[config.mk]
export PLATFORM = ihp-sg13g2
export DESIGN_NAME = lcd_read_ctrl_flat
export DESIGN_NICKNAME = d
export VERILOG_FILES = /design/src/rtl/lcd_read_ctrl_pkg.sv /design/src/rtl/lcd_read_ctrl_if.sv /design/src/rtl/lcd_read_ctrl_strobe_timer.sv /design/src/rtl/lcd_read_ctrl.sv /design/src/flat_wrapper.sv
export SDC_FILE = /design/constraint.sdc
export NUM_CORES = 1
export LEC_CHECK = 0
export ABC_AREA = 1
export BUFFER_PORTS_ARGS = -buffer_cell sg13g2_buf_2
export CORE_MARGIN = 22
export CORE_UTILIZATION = 49
export DETAILED_ROUTE_END_ITERATION = 6
export PLACE_DENSITY = 0.75
export SLEW_MARGIN = 30
export SYNTH_ARGS = -nofsm -noshare
export SYNTH_HDL_FRONTEND = slang
export SYNTH_SLANG_ARGS = --single-unit
[constraint.sdc]
create_clock -name clk -period 1.56 [get_ports clk]
set_clock_uncertainty 0.1 [all_clocks]
set_input_delay 0.078 -clock clk [delete_from_list [all_inputs] [get_ports clk]]
set_output_delay 0.078 -clock clk [all_outputs]
set_load 0.05 [all_outputs]
[src/rtl/lcd_read_ctrl_pkg.sv]
`default_nettype none
// ============================================================================
// Module   : lcd_pkg
// Brief    : Shared types and constants for the LCD read controller.
//            This package has no configuration macros.
// Revision : 1.0 - initial release
// ============================================================================
package lcd_pkg;

  localparam int   LCD_DB_W    = 16;
  localparam logic LCD_RS_REG  = 1'b0;
  localparam logic LCD_RS_DATA = 1'b1;

  typedef enum logic [3:0] {
    IDLE     = 4'd0,
    CS_SETUP = 4'd1,
    IDX_LO   = 4'd2,
    IDX_HI   = 4'd3,
    TURN     = 4'd4,
    RD_LO    = 4'd5,
    RD_HI    = 4'd6,
    FINISH   = 4'd7
  } lcd_rd_state_t;

  // Counter width needed to hold the largest of three strobe phase lengths.
  function automatic int lcd_cyc_w(input int a, input int b, input int c);
    int m;
    m = (a > b) ? a : b;
    m = (m > c) ? m : c;
    return $clog2(m + 1);
  endfunction

endpackage
`default_nettype wire

[src/rtl/lcd_read_ctrl_if.sv]
`default_nettype none
// ============================================================================
// Module   : lcd_read_ctrl_if
// Brief    : Command, read-stream and LCD pin bundle of the read controller.
//            LCD_READ_ABORT_EN adds the abort / aborted pair.
// Revision : 1.0 - initial release
// ============================================================================
interface lcd_read_ctrl_if #(
  parameter int CNT_W = 19
);
  import lcd_pkg::*;

  logic                cmd_valid;
  logic                cmd_ready;
  logic [LCD_DB_W-1:0] cmd_reg;
  logic [CNT_W-1:0]    cmd_cnt;
  logic [1:0]          cmd_dummy;
  logic [LCD_DB_W-1:0] rdata;
  logic                rvalid;
  logic                rready;
  logic                busy;
  logic                done;
  logic                lcd_cs;
  logic                lcd_wr;
  logic                lcd_rd;
  logic                lcd_rs;
  logic [LCD_DB_W-1:0] db_o;
  logic                db_oe;
  logic [LCD_DB_W-1:0] db_i;
`ifdef LCD_READ_ABORT_EN
  logic                abort;
  logic                aborted;

  modport master (output cmd_valid, cmd_reg, cmd_cnt, cmd_dummy, rready, db_i, abort,
                  input  cmd_ready, rdata, rvalid, busy, done, lcd_cs, lcd_wr,
                         lcd_rd, lcd_rs, db_o, db_oe, aborted);
  modport slave  (input  cmd_valid, cmd_reg, cmd_cnt, cmd_dummy, rready, db_i, abort,
                  output cmd_ready, rdata, rvalid, busy, done, lcd_cs, lcd_wr,
                         lcd_rd, lcd_rs, db_o, db_oe, aborted);
`else
  modport master (output cmd_valid, cmd_reg, cmd_cnt, cmd_dummy, rready, db_i,
                  input  cmd_ready, rdata, rvalid, busy, done, lcd_cs, lcd_wr,
                         lcd_rd, lcd_rs, db_o, db_oe);
  modport slave  (input  cmd_valid, cmd_reg, cmd_cnt, cmd_dummy, rready, db_i,
                  output cmd_ready, rdata, rvalid, busy, done, lcd_cs, lcd_wr,
                         lcd_rd, lcd_rs, db_o, db_oe);
`endif

endinterface
`default_nettype wire

[src/rtl/lcd_read_ctrl_strobe_timer.sv]
`default_nettype none
// ============================================================================
// Module   : lcd_strobe_timer
// Brief    : Loadable down-counter. expire is high on the last cycle of a
//            loaded interval; idle is high once the count has run out.
//            This module has no configuration macros.
// Revision : 1.0 - initial release
// ============================================================================
module lcd_strobe_timer #(
  parameter int W = 3
) (
  input  logic         clk,
  input  logic         rst,
  input  logic         load,
  input  logic [W-1:0] load_val,
  output logic         expire,
  output logic         idle
);

  logic [W-1:0] cnt_q;
  logic [W-1:0] cnt_d;

  // Load wins over counting; the counter parks at zero.
  always_comb begin
    cnt_d = cnt_q;
    if (load) begin
      cnt_d = load_val;
    end else if (cnt_q != '0) begin
      cnt_d = cnt_q - W'(1);
    end
  end

  // Count register.
  always_ff @(posedge clk) begin
    if (rst) begin
      cnt_q <= '0;
    end else begin
      cnt_q <= cnt_d;
    end
  end

  assign expire = (cnt_q == W'(1));
  assign idle   = (cnt_q == '0);

endmodule
`default_nettype wire

[src/rtl/lcd_read_ctrl.sv]
`default_nettype none
// ============================================================================
// Module   : lcd_read_ctrl
// Brief    : 8080-style LCD register read sequencer: index write, bus
//            turnaround, N read strobes with leading dummy reads discarded,
//            words delivered on a valid/ready stream.
//            LCD_READ_ABORT_EN adds an abort input and sticky aborted flag.
// Revision : 1.0 - initial release
// ============================================================================
module lcd_read_ctrl
  import lcd_pkg::*;
#(
  parameter int CNT_W       = 19,
  parameter int WR_LOW_CYC  = 1,
  parameter int RD_LOW_CYC  = 4,
  parameter int RD_HIGH_CYC = 2
) (
  input  logic           clk,
  input  logic           rst,
  lcd_read_ctrl_if.slave bus
);

  localparam int TMR_W = lcd_cyc_w(WR_LOW_CYC, RD_LOW_CYC, RD_HIGH_CYC);

  lcd_rd_state_t       state_q, state_d;
  logic [LCD_DB_W-1:0] reg_q, reg_d;
  logic [CNT_W-1:0]    cnt_q, cnt_d;
  logic [CNT_W-1:0]    delivered_q, delivered_d;
  logic [1:0]          dummy_left_q, dummy_left_d;
  logic [LCD_DB_W-1:0] rdata_q, rdata_d;
  logic                rvalid_q, rvalid_d;
  logic                done_q, done_d;
  logic                cmd_ready_q, cmd_ready_d;
  logic                busy_q, busy_d;
  logic                cs_q, cs_d;
  logic                wr_q, wr_d;
  logic                rd_q, rd_d;
  logic                rs_q, rs_d;
  logic                db_oe_q, db_oe_d;
`ifdef LCD_READ_ABORT_EN
  logic                aborted_q, aborted_d;
`endif

  logic             tmr_load;
  logic [TMR_W-1:0] tmr_val;
  logic             tmr_expire;
  logic             tmr_idle;
  logic             sample_word;

  lcd_strobe_timer #(.W(TMR_W)) u_timer (
    .clk      (clk),
    .rst      (rst),
    .load     (tmr_load),
    .load_val (tmr_val),
    .expire   (tmr_expire),
    .idle     (tmr_idle)
  );

  // Next state, datapath and pin values; pins derive from the next state so
  // they come straight out of flops aligned with the state register.
  always_comb begin
    state_d      = state_q;
    reg_d        = reg_q;
    cnt_d        = cnt_q;
    delivered_d  = delivered_q;
    dummy_left_d = dummy_left_q;
    rdata_d      = rdata_q;
    rvalid_d     = rvalid_q;
    tmr_load     = 1'b0;
    tmr_val      = '0;
    sample_word  = 1'b0;
`ifdef LCD_READ_ABORT_EN
    aborted_d    = aborted_q;
`endif
    if (rvalid_q && bus.rready) begin
      rvalid_d = 1'b0;
    end

    case (state_q)
      IDLE: begin
        if (bus.cmd_valid && cmd_ready_q) begin
          reg_d        = bus.cmd_reg;
          cnt_d        = bus.cmd_cnt;
          dummy_left_d = bus.cmd_dummy;
          delivered_d  = '0;
          state_d      = CS_SETUP;
`ifdef LCD_READ_ABORT_EN
          aborted_d    = 1'b0;
`endif
        end
      end
      CS_SETUP: begin
        tmr_load = 1'b1;
        tmr_val  = TMR_W'(WR_LOW_CYC);
        state_d  = IDX_LO;
      end
      IDX_LO: begin
        if (tmr_expire) begin
          state_d = IDX_HI;
        end
      end
      IDX_HI: begin
        state_d = (cnt_q == '0) ? FINISH : TURN;
      end
      TURN: begin
        tmr_load = 1'b1;
        tmr_val  = TMR_W'(RD_LOW_CYC);
        state_d  = RD_LO;
      end
      RD_LO: begin
        if (tmr_expire) begin
          if (dummy_left_q != 2'd0) begin
            dummy_left_d = dummy_left_q - 2'd1;
          end else begin
            sample_word = 1'b1;
            rdata_d     = bus.db_i;
            rvalid_d    = 1'b1;
            if (delivered_q != cnt_q) begin
              delivered_d = delivered_q + CNT_W'(1);
            end
          end
          tmr_load = 1'b1;
          tmr_val  = TMR_W'(RD_HIGH_CYC);
          state_d  = RD_HI;
        end
      end
      RD_HI: begin
        // Hold the bus quiet until the pending word has been taken.
        if ((tmr_expire || tmr_idle) && (!rvalid_q || bus.rready)) begin
          if (delivered_q == cnt_q) begin
            state_d = FINISH;
          end else begin
            tmr_load = 1'b1;
            tmr_val  = TMR_W'(RD_LOW_CYC);
            state_d  = RD_LO;
          end
        end
      end
      FINISH: begin
        state_d = IDLE;
      end
      default: begin
        state_d = IDLE;
      end
    endcase

`ifdef LCD_READ_ABORT_EN
    if (bus.abort && (state_q != IDLE) && (state_q != FINISH)) begin
      state_d   = FINISH;
      rvalid_d  = 1'b0;
      aborted_d = 1'b1;
    end
`endif

    cmd_ready_d = (state_d == IDLE);
    busy_d      = (state_d != IDLE);
    done_d      = (state_d == FINISH);
    cs_d        = (state_d == IDLE) || (state_d == FINISH);
    wr_d        = (state_d != IDX_LO);
    rd_d        = (state_d != RD_LO);
    db_oe_d     = (state_d == CS_SETUP) || (state_d == IDX_LO) || (state_d == IDX_HI);
    rs_d        = db_oe_d ? LCD_RS_REG : LCD_RS_DATA;
  end

  // State, datapath and registered pin outputs.
  always_ff @(posedge clk) begin
    if (rst) begin
      state_q      <= IDLE;
      reg_q        <= '0;
      cnt_q        <= '0;
      delivered_q  <= '0;
      dummy_left_q <= '0;
      rdata_q      <= '0;
      rvalid_q     <= 1'b0;
      done_q       <= 1'b0;
      cmd_ready_q  <= 1'b1;
      busy_q       <= 1'b0;
      cs_q         <= 1'b1;
      wr_q         <= 1'b1;
      rd_q         <= 1'b1;
      rs_q         <= LCD_RS_DATA;
      db_oe_q      <= 1'b0;
`ifdef LCD_READ_ABORT_EN
      aborted_q    <= 1'b0;
`endif
    end else begin
      state_q      <= state_d;
      reg_q        <= reg_d;
      cnt_q        <= cnt_d;
      delivered_q  <= delivered_d;
      dummy_left_q <= dummy_left_d;
      rdata_q      <= rdata_d;
      rvalid_q     <= rvalid_d;
      done_q       <= done_d;
      cmd_ready_q  <= cmd_ready_d;
      busy_q       <= busy_d;
      cs_q         <= cs_d;
      wr_q         <= wr_d;
      rd_q         <= rd_d;
      rs_q         <= rs_d;
      db_oe_q      <= db_oe_d;
`ifdef LCD_READ_ABORT_EN
      aborted_q    <= aborted_d;
`endif
    end
  end

  // A fresh sample must never land while the previous word is being taken.
  a_no_sample_on_accept : assert property (@(posedge clk) disable iff (rst)
    !(sample_word && rvalid_q && bus.rready));

  assign bus.cmd_ready = cmd_ready_q;
  assign bus.busy      = busy_q;
  assign bus.done      = done_q;
  assign bus.rdata     = rdata_q;
  assign bus.rvalid    = rvalid_q;
  assign bus.lcd_cs    = cs_q;
  assign bus.lcd_wr    = wr_q;
  assign bus.lcd_rd    = rd_q;
  assign bus.lcd_rs    = rs_q;
  assign bus.db_o      = reg_q;
  assign bus.db_oe     = db_oe_q;
`ifdef LCD_READ_ABORT_EN
  assign bus.aborted   = aborted_q;
`endif

endmodule
`default_nettype wire

[src/flat_wrapper.sv]
// flat-port wrapper written by rule: the top's interface ports become plain ports
module lcd_read_ctrl_flat import lcd_pkg::*;
#(
  parameter int CNT_W       = 19,
  parameter int WR_LOW_CYC  = 1,
  parameter int RD_LOW_CYC  = 4,
  parameter int RD_HIGH_CYC = 2
)
  (clk, rst, bus_cmd_valid, bus_cmd_reg, bus_cmd_cnt, bus_cmd_dummy, bus_rready, bus_db_i, bus_cmd_ready, bus_rdata, bus_rvalid, bus_busy, bus_done, bus_lcd_cs, bus_lcd_wr, bus_lcd_rd, bus_lcd_rs, bus_db_o, bus_db_oe);
  lcd_read_ctrl_if #(.CNT_W(CNT_W)) bus_i ();
  input  logic clk;
  input  logic rst;
  input wire logic [$bits(bus_i.cmd_valid)-1:0] bus_cmd_valid;
  input wire logic [$bits(bus_i.cmd_reg)-1:0] bus_cmd_reg;
  input wire logic [$bits(bus_i.cmd_cnt)-1:0] bus_cmd_cnt;
  input wire logic [$bits(bus_i.cmd_dummy)-1:0] bus_cmd_dummy;
  input wire logic [$bits(bus_i.rready)-1:0] bus_rready;
  input wire logic [$bits(bus_i.db_i)-1:0] bus_db_i;
  output wire logic [$bits(bus_i.cmd_ready)-1:0] bus_cmd_ready;
  output wire logic [$bits(bus_i.rdata)-1:0] bus_rdata;
  output wire logic [$bits(bus_i.rvalid)-1:0] bus_rvalid;
  output wire logic [$bits(bus_i.busy)-1:0] bus_busy;
  output wire logic [$bits(bus_i.done)-1:0] bus_done;
  output wire logic [$bits(bus_i.lcd_cs)-1:0] bus_lcd_cs;
  output wire logic [$bits(bus_i.lcd_wr)-1:0] bus_lcd_wr;
  output wire logic [$bits(bus_i.lcd_rd)-1:0] bus_lcd_rd;
  output wire logic [$bits(bus_i.lcd_rs)-1:0] bus_lcd_rs;
  output wire logic [$bits(bus_i.db_o)-1:0] bus_db_o;
  output wire logic [$bits(bus_i.db_oe)-1:0] bus_db_oe;
  assign bus_i.cmd_valid = bus_cmd_valid;
  assign bus_i.cmd_reg = bus_cmd_reg;
  assign bus_i.cmd_cnt = bus_cmd_cnt;
  assign bus_i.cmd_dummy = bus_cmd_dummy;
  assign bus_i.rready = bus_rready;
  assign bus_i.db_i = bus_db_i;
  assign bus_cmd_ready = bus_i.cmd_ready;
  assign bus_rdata = bus_i.rdata;
  assign bus_rvalid = bus_i.rvalid;
  assign bus_busy = bus_i.busy;
  assign bus_done = bus_i.done;
  assign bus_lcd_cs = bus_i.lcd_cs;
  assign bus_lcd_wr = bus_i.lcd_wr;
  assign bus_lcd_rd = bus_i.lcd_rd;
  assign bus_lcd_rs = bus_i.lcd_rs;
  assign bus_db_o = bus_i.db_o;
  assign bus_db_oe = bus_i.db_oe;
  lcd_read_ctrl #(.CNT_W(CNT_W), .WR_LOW_CYC(WR_LOW_CYC), .RD_LOW_CYC(RD_LOW_CYC), .RD_HIGH_CYC(RD_HIGH_CYC)) u_core (.clk(clk), .rst(rst), .bus(bus_i));
endmodule
### Word-level counts from Yosys, hierarchy flattened

Index checks and enable logic that the tools add are counted.

* flip-flop bits (word level): 88
* latch bits: 0
* memory bits (writable): 0
* memory bits (read-only): 0
* input bits: 57
* output and inout bits: 41
* memories: 0

* $add $sub $neg: 3
* $mul: 0
* div/mod/pow operators: 0
* magnitude comparators: 0
* equal/unequal tests: 20
* shifts and indexed selects: 0
* muxes and demuxes: 31
* bitwise gates (word level): 1
* reductions and logical operators: 23

Operator list (number)
* 19-bit two-way mux: 4
* 19-bit case mux with 2 select lines: 1
* 4-bit case mux with 7 select lines: 1
* 19-bit by 1-bit adder with 19-bit output (second input constant): 1
* 19-bit equality test: 1
* 19-bit logical NOT: 1
* 19-bit != test: 1
* 4-bit by 2-bit equality test with 1-bit output (second input constant): 4
* 4-bit by 3-bit equality test with 1-bit output (second input constant): 4
* 4-bit two-way mux: 4
* 2-bit two-way mux: 6
* 3-bit two-way mux: 4
* 3-bit case mux with 4 select lines: 1
* 4-bit by 1-bit equality test with 1-bit output (second input constant): 2
* 4-bit logical NOT: 2
* 1-bit two-way mux: 8
* 2-bit by 1-bit != test with 1-bit output (second input constant): 4
* 2-bit nonzero test: 3
* 1-bit logical OR: 5
* 5-bit AND reduction: 1
* 4-bit by 2-bit != test with 1-bit output (second input constant): 1
* 4-bit by 3-bit != test with 1-bit output (second input constant): 1
* 2-bit case mux with 2 select lines: 1
* 4-bit AND reduction: 1
* 14 further kinds: 16

### Logic depth before layout (Yosys ltp)

Gate-level depths: netlist of run 1.

* depth after elaboration: 9
* mapped depth: 14
* mapped depth without buffers: 14

### By module

A second synthesis of run 1 with hierarchy kept.

* cell total of the unflattened synthesis: 489
* area, all modules: 7604.1 sq um

By module, submodules not included
* lcd_read_ctrl: times used 1, cells an instance 466, area each 7281.1 sq um
* lcd_strobe_timer: times used 1, cells an instance 23, area each 323.0 sq um

### Least setup slack after synthesis of run 1

OpenSTA, ideal clock, no wires.

* path kind: register -> register
* from: reg u_core.delivered_q[0]
* to: reg u_core.delivered_q[17]
* library setup time: 122 ps
* arrival time: 1347 ps
* data required time: 1338 ps
* path slack: -9 ps
* cell stages (with the launch flop): 12
* buffers on the path: 0
* period minus slack after synthesis: 1569 ps
* cells stage by stage: dfrbpq_1 -> nand2_2 -> nor3_2 -> nand4_1 -> nor3_2 -> nand3_1 -> nor3_2 -> nand3_1 -> nor3_2 -> nand2_1 -> xor2_1 -> nor2_1

* word-level cells in the longest chain between the ends: 5
* elaborated cells between the ends (all ways): 8

Ends and longest elaborated chain
* start, declared: line lcd_read_ctrl.sv:28 `logic [CNT_W-1:0] delivered_q, delivered_d;`
* start signal, assigned: line lcd_read_ctrl.sv:190 `delivered_q <= delivered_d;`
* 19-bit by 1-bit adder with 19-bit output: line lcd_read_ctrl.sv:119 `delivered_d = delivered_q + CNT_W'(1);`
* 19-bit two-way mux: line lcd_read_ctrl.sv:118 `if (delivered_q != cnt_q) begin`
* 19-bit two-way mux: line lcd_read_ctrl.sv:112 `if (dummy_left_q != 2'd0) begin`
* 19-bit two-way mux: line lcd_read_ctrl.sv:111 `if (tmr_expire) begin`
* 19-bit case mux with 2 select lines: line lcd_read_ctrl.sv:79 `case (state_q)`

Parallel ways exist; a longest one is shown, timed or not. The select of a mux whose other input is x is not followed.
A chain may end at the register's enable or synchronous reset.

### Worst setup path after layout of run 1

* from: reg u_core.delivered_q[2]
* to: reg u_core.delivered_q[17]

Same word-level chain as after synthesis.

==> results of run 1 <==
==> layout make-up <==
type	count	area, um^2	share of cell area [%]
Clock inverter	9	48.99	0.4539
Multi-Input combinational cell	273	2664	24.68
Sequential cell	87	4278	39.64
Timing Repair Buffer	214	2302	21.33
Inverter	86	477.2	4.421
Tie cell	87	631.4	5.850
Clock buffer	17	391.9	3.631
==> worst min-delay path: cells and delay by family <==
family,cells,cell delay [ps]
AND/OR/NAND/NOR,2,160
AO/OA/AOI/OAI,2,200
buffers and inverters,2,140
==> state kept, by name (all words and copies together), names as in the netlist <==
| name | count |
|---|---|
| u_core.delivered_q | 19 |
| u_core.bus.lcd_cs | 1 |
| u_core.u_timer.cnt_q | 3 |
| u_core.bus.busy | 1 |
| u_core.bus.cmd_ready | 1 |
| u_core.bus.db_o | 16 |
| u_core.bus.rvalid | 1 |
| u_core.bus.lcd_rd | 1 |
| u_core.bus.done | 1 |
| u_core.cnt_q | 19 |
| u_core.bus.lcd_rs | 1 |
| u_core.bus.rdata | 16 |
| u_core.state_q | 3 |
| u_core.bus.db_oe | 1 |
| u_core.dummy_left_q | 2 |
| u_core.bus.lcd_wr | 1 |
==> logic make-up (layout without fill, tap and decap cells) <==
| family | after synthesis | count (layout) | synth area share [%] |
|---|---|---|---|
| other | 1 | 87 | 0.09744 |
| AO/OA/AOI/OAI | 128 | 128 | 15.88 |
| buffers and inverters | 105 | 326 | 8.161 |
| AND/OR/NAND/NOR | 126 | 126 | 14.93 |
| XOR/XNOR | 19 | 19 | 3.703 |
| flip-flops | 87 | 87 | 57.22 |
==> synthesized netlist by cell type, drive strengths merged (3+ instances only) <==
cell type | instances | area [um^2]
o21ai | 56 | 508.0
nor2b | 9 | 81.65
nor3 | 21 | 226.8
nor2 | 33 | 246.8
nor4 | 6 | 65.32
xnor2 | 10 | 145.2
nand2 | 27 | 199.6
nand2b | 6 | 54.43
inv | 86 | 469.9
dfrbpq | 87 | 4262
buf | 19 | 137.9
and2 | 3 | 27.22
nand4 | 7 | 76.20
a21oi | 66 | 598.8
nand3 | 12 | 108.9
xor2 | 9 | 130.6
==> per-layer routing <==
| layer | GRT usage [%] | up-vias | part of all wire, % |
|---|---|---|---|
| Metal5 | 0 | - | 0 |
| Metal4 | 0.3867 | 0 | 5.5 |
| Metal3 | 11.55 | 154 | 39 |
| Metal2 | 23.17 | 1881 | 55 |
| Metal1 | - | 2110 | - |
==> power by group <==
group	internal, mW	switching, mW
clock	0.791	0.564
sequential	3.40	0.119
combinational	0.479	0.771
==> stage by stage <==
stage | power [mW] | util [%]
2_1_floorplan | 4.256 | -
3_3_place_gp | 4.567 | 61.79
3_5_place_dp | 4.603 | 61.89
4_1_cts | 6.038 | 70.98
5_1_grt | 6.375 | 72.62
6_report | 6.123 | 72.62
==> repair_timing <==
action,4_1_cts,5_1_grt
pin swaps,0,8
hold buffers,55,0
setup endpoints to repair,5,36
gates resized for setup,3,41
setup buffers,1,11
endpoints found under the hold margin,64,0
==> worst max-delay path by stage <==
| stage | slack (ps) | endpoint | cells past startpoint | startpoint |
|---|---|---|---|---|
| after floorplan | -9 | u_core.delivered_q[17] | 11 | u_core.delivered_q[0] |
| after global placement | 40 | u_core.delivered_q[16] | 11 | u_core.delivered_q[0] |
| after detailed placement | -10 | u_core.delivered_q[17] | 11 | u_core.delivered_q[0] |
| after CTS | -0.08 | u_core.delivered_q[17] | 11 | u_core.delivered_q[2] |
| after global routing | -140 | u_core.delivered_q[17] | 11 | u_core.delivered_q[1] |
| final | -30 | u_core.delivered_q[17] | 11 | u_core.delivered_q[2] |
==> impl_metrics.yaml, run 1 <==
timing:
  hold_ws_ps: 172.1
  setup_tns_ps: -45.82
  fmax_mhz: 627.0
  finalHoldViolCount: 0
  fin_crit_ps: 1595
  finalMaxSlewViolations: 0
  relSlewSlack_pct: 91.40
  setup_viol: 4
  rsz0062_at_grt: "yes"
  fanout_violations: 1
  layout_setup_ws_ps: -34.83
  worst_pin_slew_ps: 215.5
  finalCritPeriodShare_pct: 102.2
final_layout:
  finalNonFillerCells: 773
  mostFrequentLayoutCells: "103 x buf_2, 90 x inv_1, 87 x tiehi"
  diodes: 0
  area_delta_synth_final_pct: 44.92
  nFillCells: 663
  final_common_cell: "buf_2"
  drive_gt1_share_pct: 21.47
  design_area_um2: 10790
  finalNetCount: 823
clock_tree:
  cts_tree: "built"
  numCtsBuffers: 17
  clk_latency_ps: 340
  h-tree-depth: 4
  cts.path.max_buffers: 2
  root_buffer: "buf_4"
  clock-sinks: 87
  clkTransAtPathRegs_ps: 40
worst_setup_path:
  crit_top_cell: "nor3_2"
  r2r-end: "u_core.delivered_q[17]"
  crit_slowest_cell: "dfrbpq_2"
  reg2reg_from: "u_core.delivered_q[2]"
  cp_num_buf_inv: 1
  slowest_delay_ps: 200
  worstPathRequired_ps: 1670
  r2r_cells: 11
  worstPathMaxFanout: 4
  start_kind: "flip-flop"
  crit_chain: "inv_1 -> nor3_2 -> nand4_1 -> nor3_2 -> nand3_1 -> nor3_2 -> nand3_1 -> nor3_2 -> nand2_1 -> xor2_1 -> nor2_1"
  cp_top_family: "simple AND/OR/NAND/NOR gates"
  worst-setup-path-type: "reg -> reg"
  end_kind: "flip-flop"
  critPathArrivalTime_ps: 1710
  rrSetupSlack_ps: -30
routing:
  wl_per_cell_um: 22.59
  drt_first_pass_iters: 5
  num_vias: 4145
  antenna_left: 0
  drtIter0Drc: 329
  post-route-drc-count: 0
  drt-total-wl_um: 17460
  wl_metal3_um: 6818
  via_per_inst: 5.362
  routedLengthmetal2_um: 9689
  wl_metal4_um: 955
status:
  outcome: "finished with violations"
  violations: "max-fanout violations, negative setup slack"
placed_design:
  preCtsSetupSlack_ps: -12.20
  dpl_cell_area_um2: 9199
  dpl.hpwl_um: 12140
  io_buffers: 97
  dp.cells: 680
  routabilityCongestion: 0.5683
worst_hold_path:
  whs_path_depth: 6
  min_path_type: "in -> reg"
  holdPathEnd: "u_core.bus.db_oe"
  min_from: "bus_cmd_valid"
grt:
  antenna_found_initial: 0
  first_global_vias: 4038
  grt_max_degree: 17
  track_usage_pct: 8.412
  overflow: 0
  grt_pass1_wl_um: 26560
floorplanning:
  fp.dieH_um: 167.3
  chipWidth_um: 167.3
  io_pins: 98
  initial_core_util_pct: 50.11
  rows: 32
  dieArea_um2: 27990
  tapcell.inserted: 0
  core_area_um2: 14860
pwr:
  power_density_nw_per_um2: 567.3
  ir_drop_mv: 8.033
  p_leak_nw: 331.1
logic_synthesis:
  synthFlopType: "dfrbpq_1"
  yosysWarningCount: 1
  syn_avg_cell_area_um2: 15.98
  syn_area_um2: 7448
  ys_seq_elements: 87
  synthCells: 466
  yosysSeqAreaShare_pct: 57.22
  synth_cell_type_count: 25
flow_run:
  cap_violations: 0
Power figures use the tool's default switching activity.
==> run 2: changes to the inputs <==
==> constraint.sdc (replaced) <==
create_clock -name clk -period 1.56 [get_ports clk]
set_clock_uncertainty 0.1 [all_clocks]
set_input_delay 0.312 -clock clk [delete_from_list [all_inputs] [get_ports clk]]
set_output_delay 0.312 -clock clk [all_outputs]
set_load 0.05 [all_outputs]
==> impl_metrics.yaml, run 2 (same netlist as run 1, synthesis figures left out) <==
placed_design:
  dpl.hpwl_um: 12130
  preCtsSetupSlack_ps: -83.99
  routabilityCongestion: 0.5687
  io_buffers: 97
  dp.cells: 682
floorplanning:
  dieArea_um2: 27990
  initial_core_util_pct: 50.11
  io_pins: 98
  rows: 32
  chipWidth_um: 167.3
  fp.dieH_um: 167.3
  core_area_um2: 14860
  tapcell.inserted: 0
worst_setup_path:
  crit_slowest_cell: "dfrbpq_2"
  cp.depth: 11
  worstPathMaxFanout: 3
  worstPathRequired_ps: 1680
  r2r_cells: 11
  cp-startpoint: "u_core.delivered_q[1]"
  cp_num_buf_inv: 1
  worst-setup-path-type: "reg -> reg"
  end_kind: "flip-flop"
  cp_top_family: "simple AND/OR/NAND/NOR gates"
  reg2reg_from: "u_core.delivered_q[1]"
  crit_chain: "nand2_2 -> nor3_2 -> nand4_1 -> nor3_2 -> nand3_1 -> nor3_2 -> nand3_1 -> nor3_2 -> buf_1 -> nand4_1 -> nor2b_1"
  rrSetupSlack_ps: -30
  r2r-end: "u_core.delivered_q[18]"
  crit_end: "u_core.delivered_q[18]"
  slowest_delay_ps: 190
  start_kind: "flip-flop"
  critPathArrivalTime_ps: 1710
  crit_top_cell: "nor3_2"
final_layout:
  drive_gt1_share_pct: 22.16
  mostFrequentLayoutCells: "105 x buf_2, 89 x inv_1, 87 x tiehi"
  finalNonFillerCells: 722
  nFillCells: 747
  diodes: 0
  final_common_cell: "buf_2"
  area_delta_synth_final_pct: 32.69
  multi_input_area_um2: 2665
  top_regs: "u_core.cnt_q x19, u_core.delivered_q x19"
  register_area_um2: 4273
  finalNetCount: 772
routing:
  drt-total-wl_um: 15110
  drt_first_pass_iters: 4
  post-route-drc-count: 0
  wl_per_cell_um: 20.92
  via_per_inst: 5.122
  antenna_left: 0
  num_vias: 3698
  drtIter0Drc: 221
clock_tree:
  clkTransAtPathRegs_ps: 40
  cts_tree: "built"
  clk_latency_ps: 340
  clock-sinks: 87
  numCtsBuffers: 17
  h-tree-depth: 4
  root_buffer: "buf_4"
  cts.path.max_buffers: 2
timing:
  hold_ws_ps: 39.53
  worst_pin_slew_ps: 191.3
  finalMaxSlewViolations: 0
  rsz0062_at_grt: "yes"
  finalCritPeriodShare_pct: 101.9
  fanout_violations: 1
  setup_viol: 1
  layout_setup_ws_ps: -28.87
  setup_tns_ps: -28.87
  fmax_mhz: 629.4
  relSlewSlack_pct: 92.37
  fin_crit_ps: 1589
  finalHoldViolCount: 0
pwr:
  p_leak_nw: 363.9
  power_density_nw_per_um2: 609.2
  ir_drop_mv: 10.95
grt:
  track_usage_pct: 7.356
  metal2_usage_pct: 19.57
  antenna_found_initial: 0
  grt_max_degree: 17
  grt_pass1_wl_um: 23650
  grt.busiest_layer: "Metal2"
  grtUsagemetal4_pct: 0
  overflow: 0
  first_global_vias: 3765
  grtUsagemetal3_pct: 10.89
flow_run:
  cap_violations: 0
status:
  violations: "max-fanout violations, negative setup slack"
  outcome: "finished with violations"
worst_hold_path:
  min_path_type: "in -> reg"
## run 2: cell count changes in the layout (fill, tap and decap cells not counted), moves of 2 or more
cell / delta
a21oi_2: +2
nand2_2: -3
a21oi_1: -2
buf_2: +2
buf_4: -2
nand2_1: +3
buf_1: +6
dfrbpq_1: +3
buf_8: -2
nor3_2: +2
nor3_1: -2
dlygate4sd3_1: -55
dfrbpq_2: -3
## run 2: how the worst min path moves through the flow
stage	start	end	slack, ps	cells after the start
after CTS	bus_db_i[7]	u_core.bus.rdata[7]	30	3
final	bus_db_i[11]	u_core.bus.rdata[11]	40	3
after global placement	u_core.bus.db_o[14]	u_core.bus.db_o[14]	180	2
after floorplan	u_core.cnt_q[16]	u_core.cnt_q[16]	180	2
after global routing	bus_db_i[14]	u_core.bus.rdata[14]	20	3
after detailed placement	u_core.bus.db_o[10]	u_core.bus.db_o[10]	180	2
## run 2: repair_timing
item,4_1_cts,5_1_grt
setup buffers,0,14
hold endpoints to repair,0,0
setup endpoints to repair,11,28
hold buffers,0,0
pin swaps,0,7
gates resized for setup,9,27
## run 2: worst reg2reg max path, delay by kind of cell, from the launching register on
kind / cells / stage delay [ps]
DFF: 1 / 190
and+or+nand+nor: 10 / 1060
buffers and inverters: 1 / 100
## run 2: final cells by class
| cell class | count | area share [%] |
|---|---|---|
| inverter | 86 | 4.883 |
| sequential | 87 | 43.23 |
| multi-input combinational | 273 | 26.97 |
| clock inverter | 9 | 0.4957 |
| timing repair buffer | 163 | 14.06 |
| tie | 87 | 6.389 |
| clock buffer | 17 | 3.965 |
## run 2: per-stage QoR
| stage | utilization (%) | cell area (um^2) | total power [mW] |
|---|---|---|---|
| 2_1_floorplan | - | 8072 | 4.256 |
| 3_3_place_gp | 61.88 | 9197 | 4.575 |
| 3_5_place_dp | 61.88 | 9197 | 4.610 |
| 4_1_cts | 65.12 | 9680 | 5.995 |
| 5_1_grt | 66.49 | 9883 | 6.268 |
| 6_report | 66.49 | 9883 | 6.021 |
## run 2: metal layers
metal / part of all wire (%) / wire length (um) / up-vias
Metal1: - / - / 2011
Metal2: 55 / 8345 / 1594
Metal5: 0 / 0 / -
Metal4: 3.3 / 493 / 0
Metal3: 41 / 6267 / 93
## run 2: where the power goes
| group | switching [mW] | internal (mW) |
|---|---|---|
| Combinational | 0.730 | 0.411 |
| Sequential | 0.118 | 3.40 |
| Clock | 0.575 | 0.790 |
